File: config.mk
export PLATFORM = asap7
export DESIGN_NAME = input_conditioner
export DESIGN_NICKNAME = d
export VERILOG_FILES = /design/src/rtl/input_conditioner.sv
export SDC_FILE = /design/constraint.sdc
export NUM_CORES = 1
export LEC_CHECK = 0
export BUFFER_PORTS_ARGS = -buffer_cell BUFx3_ASAP7_75t_R
export CORE_MARGIN = 3
export CORE_UTILIZATION = 45
export CORNER = TC
export CTS_BUF_LIST = BUFx4_ASAP7_75t_R BUFx8_ASAP7_75t_R BUFx16f_ASAP7_75t_R
export CTS_CLUSTER_DIAMETER = 10
export CTS_CLUSTER_SIZE = 24
export DETAILED_ROUTE_END_ITERATION = 12
export GPL_TIMING_DRIVEN = 0
export MAX_ROUTING_LAYER = M5
export PLACE_DENSITY = 0.6
export RECOVER_POWER = 25
export SLEW_MARGIN = 25
export SYNTH_ARGS = -nofsm -noshare
export SYNTH_HDL_FRONTEND = slang
export SYNTH_SLANG_ARGS = --single-unit
File: constraint.sdc
# times in ps, capacitances in fF
create_clock -name clk -period 841 [get_ports clk]
set_input_delay 168.2 -clock clk [delete_from_list [all_inputs] [get_ports clk]]
set_output_delay 168.2 -clock clk [all_outputs]
set_load 1 [all_outputs]
File: src/rtl/input_conditioner.sv
// Button/switch front end: 2-flop sync, per-channel debounce,
// and per-button press/auto-repeat pulse generation.
module input_conditioner #(
  parameter int DEBOUNCE_CYCLES = 270000,
  parameter int REPEAT_DELAY    = 13500000,
  parameter int REPEAT_RATE     = 2700000
) (
  input  logic       clk,
  input  logic       reset,
  input  logic [3:0] btn_raw,
  input  logic [6:0] sw_raw,
  input  logic       repeat_en,
  output logic [3:0] btn_pulse,
  output logic [3:0] btn_level,
  output logic [6:0] sw_level
);

  localparam int N    = 11;
  localparam int CW   = $clog2(DEBOUNCE_CYCLES + 1);
  localparam int TMAX = (REPEAT_DELAY > REPEAT_RATE) ?
                        REPEAT_DELAY : REPEAT_RATE;
  localparam int TW   = $clog2(TMAX);

  localparam logic [N-1:0]  REL     = {7'b0, 4'hf};
  localparam logic [CW-1:0] DB_LAST = CW'(DEBOUNCE_CYCLES - 1);
  localparam logic [TW-1:0] RD_LAST = TW'(REPEAT_DELAY - 1);
  localparam logic [TW-1:0] RR_LAST = TW'(REPEAT_RATE - 1);

  typedef enum logic [1:0] {
    IDLE,
    HELD_DELAY,
    HELD_REPEAT
  } state_t;

  logic [N-1:0] meta;
  logic [N-1:0] sync;
  logic [N-1:0] active;
  logic [N-1:0] level;
  logic [3:0]   rise;
  logic [3:0]   fall;

  // Synchronizers reset to the released/off raw pattern.
  always_ff @(posedge clk or negedge reset) begin
    if (!reset) begin
      meta <= REL;
      sync <= REL;
    end else begin
      meta <= {sw_raw, btn_raw};
      sync <= meta;
    end
  end

  assign active = sync ^ REL;

  for (genvar g = 0; g < N; g++) begin : g_ch
    logic [CW-1:0] cnt;
    logic          lvl;
    logic          hit;

    assign hit      = (active[g] != lvl) && (cnt == DB_LAST);
    assign level[g] = lvl;

    always_ff @(posedge clk or negedge reset) begin
      if (!reset) begin
        cnt <= '0;
        lvl <= 1'b0;
      end else if (active[g] == lvl) begin
        cnt <= '0;
      end else if (hit) begin
        cnt <= '0;
        lvl <= active[g];
      end else begin
        cnt <= cnt + CW'(1);
      end
    end

    // Buttons need the acceptance edge itself so the first
    // pulse lands on the same clock as btn_level.
    if (g < 4) begin : g_evt
      assign rise[g] = hit & active[g];
      assign fall[g] = hit & ~active[g];
    end
  end

  assign btn_level = level[3:0];
  assign sw_level  = level[10:4];

  for (genvar b = 0; b < 4; b++) begin : g_btn
    state_t        st;
    state_t        st_nx;
    logic [TW-1:0] tmr;
    logic [TW-1:0] tmr_nx;
    logic          pls;
    logic          pls_nx;

    always_comb begin
      st_nx  = st;
      tmr_nx = tmr;
      pls_nx = 1'b0;
      case (st)
        IDLE: begin
          if (rise[b]) begin
            st_nx  = HELD_DELAY;
            tmr_nx = '0;
            pls_nx = 1'b1;
          end
        end
        HELD_DELAY: begin
          if (fall[b]) begin
            st_nx  = IDLE;
            tmr_nx = '0;
          end else if (tmr == RD_LAST) begin
            if (repeat_en) begin
              st_nx  = HELD_REPEAT;
              tmr_nx = '0;
              pls_nx = 1'b1;
            end
          end else begin
            tmr_nx = tmr + TW'(1);
          end
        end
        HELD_REPEAT: begin
          // Timer keeps its cadence while repeats are masked.
          if (fall[b]) begin
            st_nx  = IDLE;
            tmr_nx = '0;
          end else if (tmr == RR_LAST) begin
            tmr_nx = '0;
            pls_nx = repeat_en;
          end else begin
            tmr_nx = tmr + TW'(1);
          end
        end
        default: begin
          st_nx  = IDLE;
          tmr_nx = '0;
        end
      endcase
    end

    always_ff @(posedge clk or negedge reset) begin
      if (!reset) begin
        st  <= IDLE;
        tmr <= '0;
        pls <= 1'b0;
      end else begin
        st  <= st_nx;
        tmr <= tmr_nx;
        pls <= pls_nx;
      end
    end

    assign btn_pulse[b] = pls;
  end

endmodule

After elaboration in Yosys (flattened, before gate mapping):

Index checks and enable logic that the tools add are counted.

* register bits after elaboration: 350
* output and inout port bits: 15

* add/sub/neg operators: 15
* equality and inequality tests: 69
* mux-type cells: 93
* bitwise gates (word level): 24
* reduce and logical (&&, ||, !) cells: 34

Operators with widths (number)
* 2-to-1 mux 24 bit: 21
* 2-to-1 mux 19 bit: 22
* case mux 24 bit (3 select lines): 4
* adder 19 x 1 -> 19 bit, second input constant: 11
* equality test 19 bit, second input constant: 11
* adder 24 x 1 -> 24 bit, second input constant: 4
* equality test 24 x 22 -> 1 bit, second input constant: 4
* equality test 24 bit, second input constant: 4
* 2-to-1 mux 2 bit: 17
* AND reduction 2 bit: 15
* != test 3 bit, second input constant: 8
* case mux 2 bit (3 select lines): 4
* 2-to-1 mux 1 bit: 21
* != test 2 bit, second input constant: 8
* != test 4 bit, second input constant: 4
* AND reduction 4 bit: 4
* inverter 1 bit: 15
* case mux 1 bit (3 select lines): 4
* equality test 1 bit: 11
* logical AND 1 bit: 11
* != test 1 bit: 11
* bitwise AND 1 bit: 8
* equality test 2 x 1 -> 1 bit, second input constant: 4
* equality test 2 bit, second input constant: 4
* 2 further kinds: 5

Logic depth before layout (Yosys ltp):

Gate-level depths: netlist of run 1.

* depth after elaboration: 6
* gate-level depth with buffers: 10
* mapped depth without buffers: 7

Least setup slack after synthesis of run 1:

Ideal clock, no wire load.

* kind: register -> register
* from: register g_btn[0].tmr[0]
* to: register g_btn[0].tmr[23]
* arrival time: 395.0 ps
* slack: 427.3 ps
* cell stages (with the launch flop): 9
* path through: DFFASRHQNx1 -> OR4x1 -> OR5x1 -> OR5x1 -> BUFx2 -> OR4x1 -> INVx1 -> AND5x1 -> AO21x2

* word-level cells in the longest chain between the ends: 4
* elaborated cells on any way between the ends: 10
* those cells by class: add/sub (1); eq/ne (3); mux (5); reduce/logical (1)

Ends and longest elaborated chain
* from (decl): RTL line 91 `logic [TW-1:0] tmr;`
* from (signal assigned): RTL line 148 `tmr <= tmr_nx;`
* adder 24 x 1 -> 24 bit (tied with other cells): RTL line 119, 131
* 2-to-1 mux 24 bit (on tied branches): RTL line 127, 112
* 2-to-1 mux 24 bit (on tied branches): RTL line 124, 109
* case mux 24 bit (3 select lines): RTL line 100 `case (st)`

Several ways; a longest one is shown, not always the timed one.
A chain may end at the register's enable or synchronous reset.

==> Implementation_results.wiki, run 1 <==
{| class="wikitable"
! Metric !! Value
|-
| Cell at the root of the clock tree || BUFx8_ASAP7_75t_R
|-
| Max transition margin || -0.311
|-
| Count of buffers inserted at the top-level ports || 28
|-
| Slack of the critical path || 351 ps
|-
| Final Max Tran Viols || 142
|-
| Number of setup buffers added after CTS || 0
|-
| Die span in x || 30.1 um
|-
| Req. time, crit path || 906 ps
|-
| Run status || finished, violations left
|-
| Ratio of cells with drive above 1 in the final layout || 0.171
|-
| Setup crit end kind || async pin
|-
| Worst min-delay path category || flip-flop to flip-flop
|-
| Cell type with the highest aggregate area in the netlist || DFFASRHQNx1_ASAP7_75t_R
|-
| Worst slew pin tran || 420 ps
|-
| Post-synthesis cell type count || 34
|-
| Compound-Gate Fraction of Synth Area || 0.0967
|-
| Average instance area after synthesis || 0.146 um^2
|-
| Routability cong. || 0.562
|-
| Max Fanout on Critical Path || 81
|-
| Max Buffers Root-to-Sink || 3
|-
| Synthesis warning total || 1
|-
| Time the final worst path needs with I/O delays and setup || 490 ps
|-
| Detailed Route Iter0 Violations || 423
|-
| Final worst hold slack || 38.2 ps
|-
| Static leakage || 209 nW
|-
| Total clock buffers created by CTS || 23
|-
| Adder-Cell Fraction of Synth Area || 0
|-
| Post-route fraction of the period consumed by the critical path || 0.583
|-
| Final worst clock skew || 10.8 ps
|-
| Violated checks || slew limit
|-
| Startpoint type of the worst setup path || primary input
|-
| RSZ-0062 raised after global routing || false
|-
| Internal Pwr Total || 0.491 mW
|-
| Worst path arrival time || 555 ps
|-
| Post-Synthesis Cell Area || 262 um^2
|-
| Hold Vio Cnt, Final || 0
|-
| Prevailing post-synth register cell || DFFASRHQNx1_ASAP7_75t_R
|-
| IO Pins || 29
|-
| Setup TNS || 0 ps
|-
| Routed length per placed instance || 1.90 um
|-
| Via density per instance || 7.28
|-
| Xor and xnor area share after synthesis || 0.0319
|-
| Core region area || 572 um^2
|-
| Half-perimeter wire length after detailed placement || 3.23 mm
|-
| Share of power burned in registers || 0.404
|-
| Initial core utilization || 0.458
|-
| Diode insertion count for antenna repair || 0
|-
| Synthesis-to-layout area growth || 12.9%
|-
| Vias || 17400
|-
| Quantity of gates resized following cts || 0
|-
| Filler cell count || 3019
|-
| Switching pwr || 0.237 mW
|-
| Switching share of power || 0.325
|-
| Die span in y || 30.1 um
|-
| Crit path kind || primary input to async pin
|-
| Placement Rows || 88
|-
| Number of standard cells after synthesis || 1801
|-
| Clock H-tree levels || 1
|-
| Number of DRC violations after detailed routing || 0
|-
| Fraction of the mapped netlist area in simple logic gates || 0.315
|-
| Placement Setup Slack || 382 ps
|-
| First-pass iteration count of the detailed router || 4
|-
| Clk pin slew, worst setup/hold paths || 22 ps
|-
| F_max || 2040 MHz
|-
| Post-detailed-routing wire length || 4.56 mm
|-
| Number of max-capacitance violations reported || 0
|-
| Top cell type's share of synthesized area || 0.506
|-
| TritonCTS Sinks || 350
|-
| Total routing resource utilization after global routing || 0.0769
|-
| Pin count of the biggest net entering global routing || 83
|-
| Top cells by count, synth || DFFASRHQNx1_ASAP7_75t_R, AND3x1_ASAP7_75t_R, INVx1_ASAP7_75t_R
|-
| CTS tree || done
|-
| Net total in the final layout || 2221
|-
| Number of global-route vias before repair || 16100
|-
| Most common cell in the netlist || DFFASRHQNx1_ASAP7_75t_R
|-
| Global-route wire length before repair || 7.59 mm
|-
| Max VDD drop || 1530 uV
|-
| Number of buffers added to fix hold violations after cts || 0
|-
| Worst skew pair latency || 96 ps
|-
| Top area cells in the synthesized netlist || DFFASRHQNx1_ASAP7_75t_R, AND3x1_ASAP7_75t_R, NAND2x1_ASAP7_75t_R, OR3x1_ASAP7_75t_R, INVx1_ASAP7_75t_R
|-
| Number of failing setup endpoints in the final timing report || 0
|-
| Final global-route overflow total || 0
|-
| Main combinational cell family by area after synthesis || simple AND/OR/NAND/NOR gates
|-
| Pwr dens || 2460 nW/um^2
|-
| Ys async rst share || 1.00
|-
| Overall die area || 908 um^2
|-
| Antenna violation net count after detailed routing || 0
|-
| Register bit count reported by yosys || 350
|-
| Fraction of the yosys area taken by sequential cells || 0.506
|-
| Combinational group share of total power || 0.058
|-
| Part of the power in the clock network || 0.538
|}
routing by layer:
metal / vias to the layer above / track usage / wire, um
M6: 0 / - / 0
M5: 0 / 0.00755 / 77
M4: 53 / 0.0105 / 274
M3: 596 / 0.122 / 2300
M7: - / - / 0
M1: 6724 / - / -
M2: 10100 / 0.146 / 1910
flip-flops by register name, summed over array words and instances, names as in the netlist:
| name | flops |
|---|---|
| g_ch.lvl | 11 |
| g_btn.st | 8 |
| g_btn.tmr | 96 |
| g_btn.pls | 4 |
| sync | 11 |
| meta | 11 |
| g_ch.cnt | 209 |
power groups by stage:
stage	combinational (mW)	clock [mW]	sequential (mW)
2_1_floorplan	0.0278	0	0.301
3_3_place_gp	0.0407	0	0.302
3_5_place_dp	0.0440	0	0.301
4_1_cts	0.0441	0.400	0.294
5_1_grt	0.0459	0.415	0.294
6_report	0.0423	0.392	0.294
cells in the final DEF (no fill, tap or decap), drive strengths merged, types with 2 or more instances in the layout:
cell type and n:
OAI21 42, CKINVDC 5, OA21 33, AO221 11, AO21 100, AND2 65
XOR2 38, OAI22 2, OR2 93, INV 213, AND5 25, OR3 114
XNOR2 14, OA211 5, OR5 43, TIEHI 350, AO22 6, NOR3 4
AND3 220, NOR2 46, AO32 25, OR4 63, DFFASRHQN 350, BUF 114
NAND2 169, AOI21 12, AND4 55
final timing paths:
check                                       startpoint                            to  slack, ps  cells after the start
max                                              reset             sync[0]$_DFF_PN1_        351                      3
min in group asynchronous                        reset    g_ch[10].cnt[10]$_DFF_PN0_        103                      1
max reg2reg                g_btn[0].tmr[0]$_DFFE_PN0P_  g_btn[0].tmr[23]$_DFFE_PN0P_        397                      8
max in group clk           g_btn[0].tmr[0]$_DFFE_PN0P_  g_btn[0].tmr[23]$_DFFE_PN0P_        397                      8
min reg2reg                          meta[4]$_DFF_PN0_             sync[4]$_DFF_PN0_         38                      1
min                                  meta[4]$_DFF_PN0_             sync[4]$_DFF_PN0_         38                      1
kinds of logic (layout without fill, tap and decap cells):
kind of cell,after synthesis,count (layout)
compound gates,240,240
xor+xnor,52,52
buf+inv,260,332
flops,350,350
other cells,1,350
simple gates,898,898
worst max-delay path: stages:
cell                delay [ps]
BUFx2_ASAP7_75t_R           85
BUFx2_ASAP7_75t_R          125
BUFx24_ASAP7_75t_R          77
cell type report:
type | instances | area [um^2] | share of cell area
Sequential cell | 350 | 133 | 0.448
Tap cell | 176 | 5.13 | 0.0173
Clock buffer | 23 | 6.94 | 0.0235
Clock inverter | 17 | 3.09 | 0.0104
Timing Repair Buffer | 32 | 3.30 | 0.0111
Multi-Input combinational cell | 1190 | 116 | 0.393
Tie cell | 350 | 15.3 | 0.0517
Inverter | 201 | 8.79 | 0.0297
Buffer | 59 | 4.32 | 0.0146
stage by stage:
| stage | std cells | area [um^2] | power, mW | util |
|---|---|---|---|---|
| 2_1_floorplan | 2150 | 277 | 0.328 | - |
| 3_3_place_gp | 2354 | 285 | 0.342 | 0.498 |
| 3_5_place_dp | 2358 | 287 | 0.345 | 0.501 |
| 4_1_cts | 2398 | 297 | 0.738 | 0.519 |
| 5_1_grt | 2398 | 296 | 0.754 | 0.517 |
| 6_report | 2398 | 296 | 0.728 | 0.517 |
Power figures use the tool's default switching activity.
==> inputs of run 2 (changes only) <==
- PLACE_DENSITY: 0.6 -> 0.62
- clock period: 841 -> 411 ps (I/O delays scaled with it)
==> Implementation_results.wiki, run 2 (synthesis gave the netlist of run 1 again) <==
{| class="wikitable"
! Metric !! Value
|-
| Setup slack on the worst flop-to-flop path || 0.8 ps
|-
| Worst slew pin tran || 480 ps
|-
| Die span in y || 30.1 um
|-
| Hold Vio Cnt, Final || 0
|-
| Topmost layer with routed signal wires || M5
|-
| Via density per instance || 7.22
|-
| Pin count of the biggest net entering global routing || 102
|-
| Worst skew pair latency || 95 ps
|-
| Placement Setup Slack || -21.2 ps
|-
| Violated checks || slew limit
|-
| Initial core utilization || 0.458
|-
| Antenna violation net count after detailed routing || 0
|-
| Share of power burned in registers || 0.403
|-
| Total clock buffers created by CTS || 22
|-
| IO Pins || 29
|-
| Total routing resource utilization after global routing || 0.0770
|-
| Vias || 17700
|-
| Final Max Tran Viols || 93
|-
| Commonest non-fill, non-tap cells in the layout || DFFASRHQNx1_ASAP7_75t_R, TIEHIx1_ASAP7_75t_R, AND3x1_ASAP7_75t_R, INVx1_ASAP7_75t_R, NAND2x1_ASAP7_75t_R
|-
| Filler cell count || 2981
|-
| Worst-case reg-to-reg path depth || 8
|-
| Diode insertion count for antenna repair || 0
|-
| Sum of routed wire segments on M2 || 1.91 mm
|-
| Largest registers in the final layout || g_ch.cnt (209), g_btn.tmr (96)
|-
| Clk pin slew, worst setup/hold paths || 21 ps
|-
| Area of placed instances || 286 um^2
|-
| Switching pwr || 0.469 mW
|-
| Fin area || 300 um^2
|-
| Setup crit end kind || flip-flop
|-
| Worst path arrival time || 480 ps
|-
| Overall die area || 908 um^2
|-
| Post-detailed-routing wire length || 4.62 mm
|-
| Total length of routed M4 wires || 265 um
|-
| Static leakage || 217 nW
|-
| Number of max-capacitance violations reported || 0
|-
| Count of buffers inserted at the top-level ports || 28
|-
| Slack of the critical path || 0.770 ps
|-
| Max Fanout on Critical Path || 7
|-
| Final Core Density || 0.524
|-
| Routability cong. || 0.620
|-
| Number of DRC violations after detailed routing || 0
|-
| Worst reg2reg path endpoint || g_btn[0].tmr[23]$_DFFE_PN0P_
|-
| Cell at the root of the clock tree || BUFx8_ASAP7_75t_R
|-
| Routed length per placed instance || 1.88 um
|-
| Time the final worst path needs with I/O delays and setup || 410 ps
|-
| Pwr dens || 4950 nW/um^2
|-
| Register with the most flip-flops || g_ch.cnt
|-
| Register cell area after layout || 133 um^2
|-
| Global-route wire length before repair || 7.57 mm
|-
| CTS tree || done
|-
| Placement Rows || 88
|-
| Part of the power in the clock network || 0.530
|-
| Number of global-route vias before repair || 16300
|-
| M3 WL || 2.36 mm
|-
| Worst min-delay path category || primary input to async pin
|-
| Max VDD drop || 2740 uV
|-
| Die span in x || 30.1 um
|-
| Max transition margin || -0.501
|-
| Crit path kind || flip-flop to flip-flop
|-
| Switching share of power || 0.316
|-
| Worst reg2reg startpoint || g_btn[0].tmr[0]$_DFFE_PN0P_
|-
| Run status || finished, violations left
|-
| Post-route fraction of the period consumed by the critical path || 0.998
|-
| Number of failing setup endpoints in the final timing report || 0
|-
| Internal Pwr Total || 1.02 mW
|-
| Net total in the final layout || 2280
|-
| Half-perimeter wire length after detailed placement || 3.18 mm
|-
| Combinational group share of total power || 0.066
|-
| Core region area || 572 um^2
|-
| RSZ-0062 raised after global routing || true
|-
| Detailed Route Iter0 Violations || 364
|-
| Req. time, crit path || 481 ps
|-
| First-pass iteration count of the detailed router || 4
|-
| Max reg flops || 209
|-
| Final worst clock skew || 11.4 ps
|-
| Synthesis-to-layout area growth || 14.5%
|-
| F_max || 2440 MHz
|-
| Clock H-tree levels || 1
|-
| TritonCTS Sinks || 350
|-
| Ratio of cells with drive above 1 in the final layout || 0.194
|-
| Final global-route overflow total || 0
|-
| Startpoint type of the worst setup path || flip-flop
|-
| Combined area of the multi-input logic cells || 116 um^2
|-
| Max Buffers Root-to-Sink || 3
|}
## run 2: changes by cell type in the layout (fill, tap and decap cells not counted), moves of 2 or more
cell / before / now
BUFx2_ASAP7_75t_R: 72 / 88
BUFx3_ASAP7_75t_R: 17 / 61
INVx2_ASAP7_75t_R: 2 / 0
INVx4_ASAP7_75t_R: 3 / 1
INVx6_ASAP7_75t_R: 0 / 2
OR4x1_ASAP7_75t_R: 63 / 60
OR4x2_ASAP7_75t_R: 0 / 3
## run 2: critical path, cell delays in order (launching register included)
cell                     delay [ps]
DFFASRHQNx1_ASAP7_75t_R          78
OR4x2_ASAP7_75t_R                56
OR5x1_ASAP7_75t_R                56
OR5x1_ASAP7_75t_R                49
BUFx3_ASAP7_75t_R                26
OR4x1_ASAP7_75t_R                41
INVx1_ASAP7_75t_R                19
AND5x1_ASAP7_75t_R               41
AO21x2_ASAP7_75t_R               18
## run 2: worst max-delay path by stage
stage,end,cells past startpoint,slack [ps],start
floorplan,g_btn[0].tmr[23]$_DFFE_PN0P_,8,1,g_btn[0].tmr[0]$_DFFE_PN0P_
global placement,meta[3]$_DFF_PN1_,1,-330,reset
detailed placement,g_btn[0].tmr[23]$_DFFE_PN0P_,8,-21,g_btn[0].tmr[0]$_DFFE_PN0P_
CTS,g_btn[0].tmr[23]$_DFFE_PN0P_,8,-2,g_btn[0].tmr[0]$_DFFE_PN0P_
global route,g_btn[0].tmr[23]$_DFFE_PN0P_,8,-1,g_btn[0].tmr[0]$_DFFE_PN0P_
finish,g_btn[0].tmr[23]$_DFFE_PN0P_,8,0.8,g_btn[0].tmr[0]$_DFFE_PN0P_
## run 2: cell type report
type / count / area share
Inverter: 201 / 0.0293
Tie cell: 350 / 0.0510
Multi-Input combinational cell: 1190 / 0.388
Clock inverter: 13 / 0.00724
Tap cell: 176 / 0.0171
Buffer: 59 / 0.0146
Timing Repair Buffer: 92 / 0.0268
Clock buffer: 25 / 0.0240
Sequential cell: 350 / 0.442
## run 2: metrics by stage
stage	hold WS (ps)	power, mW	std cells	setup TNS (ps)
floorplan	46.6	0.672	2150	0
finish	3.07	1.49	2456	0
global route	2.93	1.54	2456	-1.05
global placement	47.0	0.700	2354	-39016
detailed placement	47.0	0.705	2357	-74.9
CTS	0.270	1.50	2425	-1.76
## run 2: metal layers
| metal | track usage | up-vias |
|---|---|---|
| M7 | - | - |
| M6 | - | 0 |
| M5 | 0.00812 | 0 |
| M4 | 0.00971 | 60 |
| M3 | 0.125 | 621 |
| M2 | 0.143 | 10200 |
| M1 | - | 6840 |
## run 2: what timing repair did
action | in CTS | in global routing
pin swaps | 9 | 9
endpoints found under the hold margin | 35 | 1
setup buffers | 10 | 30
hold buffers | 20 | 1
gates resized for setup | 1 | 5
endpoints found under the setup margin | 10 | 22
## run 2: power by group through the flow
stage	Combinational [mW]	Clock [mW]	Sequential (mW)
finish	0.0986	0.788	0.599
global route	0.106	0.833	0.599
CTS	0.0948	0.803	0.601
detailed placement	0.0882	0	0.617
global placement	0.0831	0	0.617
floorplan	0.0568	0	0.615
==> inputs of run 3 (changes only) <==
- PLACE_DENSITY: 0.62 -> 0.6
- clock period: 411 -> 395 ps (I/O delays scaled with it)
==> Implementation_results.wiki, run 3 (synthesis gave the netlist of run 1 again) <==
{| class="wikitable"
! Metric !! Value
|-
| Run status || finished, violations left
|-
| Violated checks || slew limit
|-
| Max VDD drop || 2750 uV
|-
| Total length of routed M4 wires || 254 um
|-
| Crit path kind || flip-flop to flip-flop
|-
| Vias || 17900
|-
| Overall die area || 908 um^2
|-
| Clock H-tree levels || 1
|-
| F_max || 2560 MHz
|-
| Total clock buffers created by CTS || 21
|-
| Final Core Density || 0.528
|-
| Time the final worst path needs with I/O delays and setup || 391 ps
|-
| Startpoint type of the worst setup path || flip-flop
|-
| Final worst hold slack || 7.16 ps
|-
| Clk pin slew, worst setup/hold paths || 17 ps
|-
| Part of the power in the clock network || 0.511
|-
| Routed length per placed instance || 1.89 um
|-
| Register with the most flip-flops || g_ch.cnt
|-
| Critical path buffer and inverter count || 2
|-
| Die span in y || 30.1 um
|-
| Synthesis-to-layout area growth || 15.2%
|-
| Internal Pwr Total || 1.02 mW
|-
| Number of max-capacitance violations reported || 0
|-
| Total routing resource utilization after global routing || 0.0791
|-
| Final Max Tran Viols || 75
|-
| Kind of cell with the highest combined delay on the critical path || simple AND/OR/NAND/NOR gates
|-
| First-pass iteration count of the detailed router || 4
|-
| Global-route wire length before repair || 7.81 mm
|-
| Count of buffers inserted at the top-level ports || 28
|-
| Worst path arrival time || 463 ps
|-
| Number of DRC violations after detailed routing || 0
|-
| Share of power burned in registers || 0.417
|-
| Commonest non-fill, non-tap cells in the layout || DFFASRHQNx1_ASAP7_75t_R, TIEHIx1_ASAP7_75t_R, AND3x1_ASAP7_75t_R, INVx1_ASAP7_75t_R, NAND2x1_ASAP7_75t_R
|-
| Core region area || 572 um^2
|-
| Diode insertion count for antenna repair || 0
|-
| Switching share of power || 0.313
|-
| Max Fanout on Critical Path || 7
|-
| Max Buffers Root-to-Sink || 3
|-
| Ordered cell list for the critical path || OR4x2, OR5x2, OR5x1, BUFx3, OR4x1, INVx1, AND5x1, AO21x2
|-
| Ratio of cells with drive above 1 in the final layout || 0.203
|-
| Half-perimeter wire length after detailed placement || 3.17 mm
|-
| Filler cell count || 3032
|-
| Max transition margin || -0.212
|-
| Combinational group share of total power || 0.072
|-
| Initial core utilization || 0.458
|-
| RSZ-0062 raised after global routing || true
|-
| M3 WL || 2.36 mm
|-
| Worst min-delay path category || primary input to flip-flop
|-
| TritonCTS Sinks || 350
|-
| Worst slew pin tran || 388 ps
|-
| Via density per instance || 7.22
|-
| Pin count of the biggest net entering global routing || 102
|-
| Sum of routed wire segments on M2 || 1.99 mm
|-
| Req. time, crit path || 467 ps
|-
| Antenna violation net count after detailed routing || 0
|-
| Number of failing setup endpoints in the final timing report || 0
|-
| Placement Rows || 88
|-
| Setup slack on the worst flop-to-flop path || 4 ps
|-
| Die span in x || 30.1 um
|-
| Net total in the final layout || 2307
|-
| Setup TNS || 0 ps
|-
| Combined area of the multi-input logic cells || 116 um^2
|-
| Pwr dens || 4940 nW/um^2
|-
| Detailed Route Iter0 Violations || 470
|-
| Post-route fraction of the period consumed by the critical path || 0.989
|-
| Cell at the root of the clock tree || BUFx8_ASAP7_75t_R
|-
| Cell with the largest stage delay on the worst path || DFFASRHQNx1_ASAP7_75t_R
|-
| Switching pwr || 0.467 mW
|-
| Max reg flops || 209
|-
| CTS tree || done
|-
| Final worst clock skew || 9.88 ps
|-
| PnR Total Power || 1.49 mW
|-
| Register cell area after layout || 133 um^2
|-
| Setup crit end kind || flip-flop
|-
| Number of global-route vias before repair || 16600
|-
| Static leakage || 222 nW
|-
| Post-detailed-routing wire length || 4.69 mm
|-
| Hold Vio Cnt, Final || 0
|-
| Final global-route overflow total || 0
|-
| Worst skew pair latency || 93 ps
|-
| IO Pins || 29
|-
| Largest registers in the final layout || g_ch.cnt (209), g_btn.tmr (96)
|-
| Routability cong. || 0.598
|-
| Max stage delay on crit path || 62 ps
|}
## run 3: changes by cell type in the layout (fill, tap and decap cells not counted), moves of 2 or more
cell,previous run,this run
BUFx2_ASAP7_75t_R,88,84
BUFx16f_ASAP7_75t_R,20,18
BUFx3_ASAP7_75t_R,61,91
INVx8_ASAP7_75t_R,4,1
## run 3: cell type report
cell class                 instances  share of cell area
tap                              176              0.0170
multi-input combinational       1190               0.386
timing repair buffer             120              0.0360
clock buffer                      24              0.0221
clock inverter                    11             0.00541
tie                              350              0.0507
sequential                       350               0.439
inverter                         201              0.0291
buffer                            59              0.0147
## run 3: layer usage
metal | GRT usage | part of all wire | vias up
M1 | - | - | 6894
M2 | 0.150 | 0.42 | 10400
M3 | 0.125 | 0.50 | 550
M4 | 0.0106 | 0.054 | 58
M5 | 0.00821 | 0.018 | 0
M6 | - | 0 | 0
M7 | - | 0 | -
## run 3: timing repair
action,4_1_cts,5_1_grt
resized for setup,3,8
hold endpoints to repair,39,0
pin swaps,15,15
endpoints found under the setup margin,36,28
setup buffers,34,34
hold buffers,21,0
## run 3: power by group through the flow
stage | Combinational (mW) | Sequential [mW] | Clock [mW]
after floorplan | 0.0591 | 0.640 | 0
after global placement | 0.0865 | 0.642 | 0
after detailed placement | 0.0917 | 0.642 | 0
after CTS | 0.104 | 0.623 | 0.781
after global routing | 0.116 | 0.622 | 0.810
final | 0.108 | 0.622 | 0.763
## run 3: stage by stage
step,setup slack [ps],area [um^2],cells
after floorplan,-6.42,277,2150
after global placement,-346,285,2354
after detailed placement,-30.4,287,2357
after CTS,0.733,299,2447
after global routing,-2.46,302,2481
final,4.20,302,2481
## run 3: worst paths after layout
check	start	endpoint	cells after the start
setup / recovery	g_btn[0].tmr[2]$_DFFE_PN0P_	g_btn[0].tmr[23]$_DFFE_PN0P_	8
hold / removal	sw_raw[6]	meta[10]$_DFF_PN0_	2
setup reg to reg	g_btn[0].tmr[2]$_DFFE_PN0P_	g_btn[0].tmr[23]$_DFFE_PN0P_	8
hold reg to reg	meta[6]$_DFF_PN0_	sync[6]$_DFF_PN0_	1
max in group asynchronous	reset	sync[1]$_DFF_PN1_	4
min in group asynchronous	reset	g_ch[10].cnt[13]$_DFF_PN0_	2
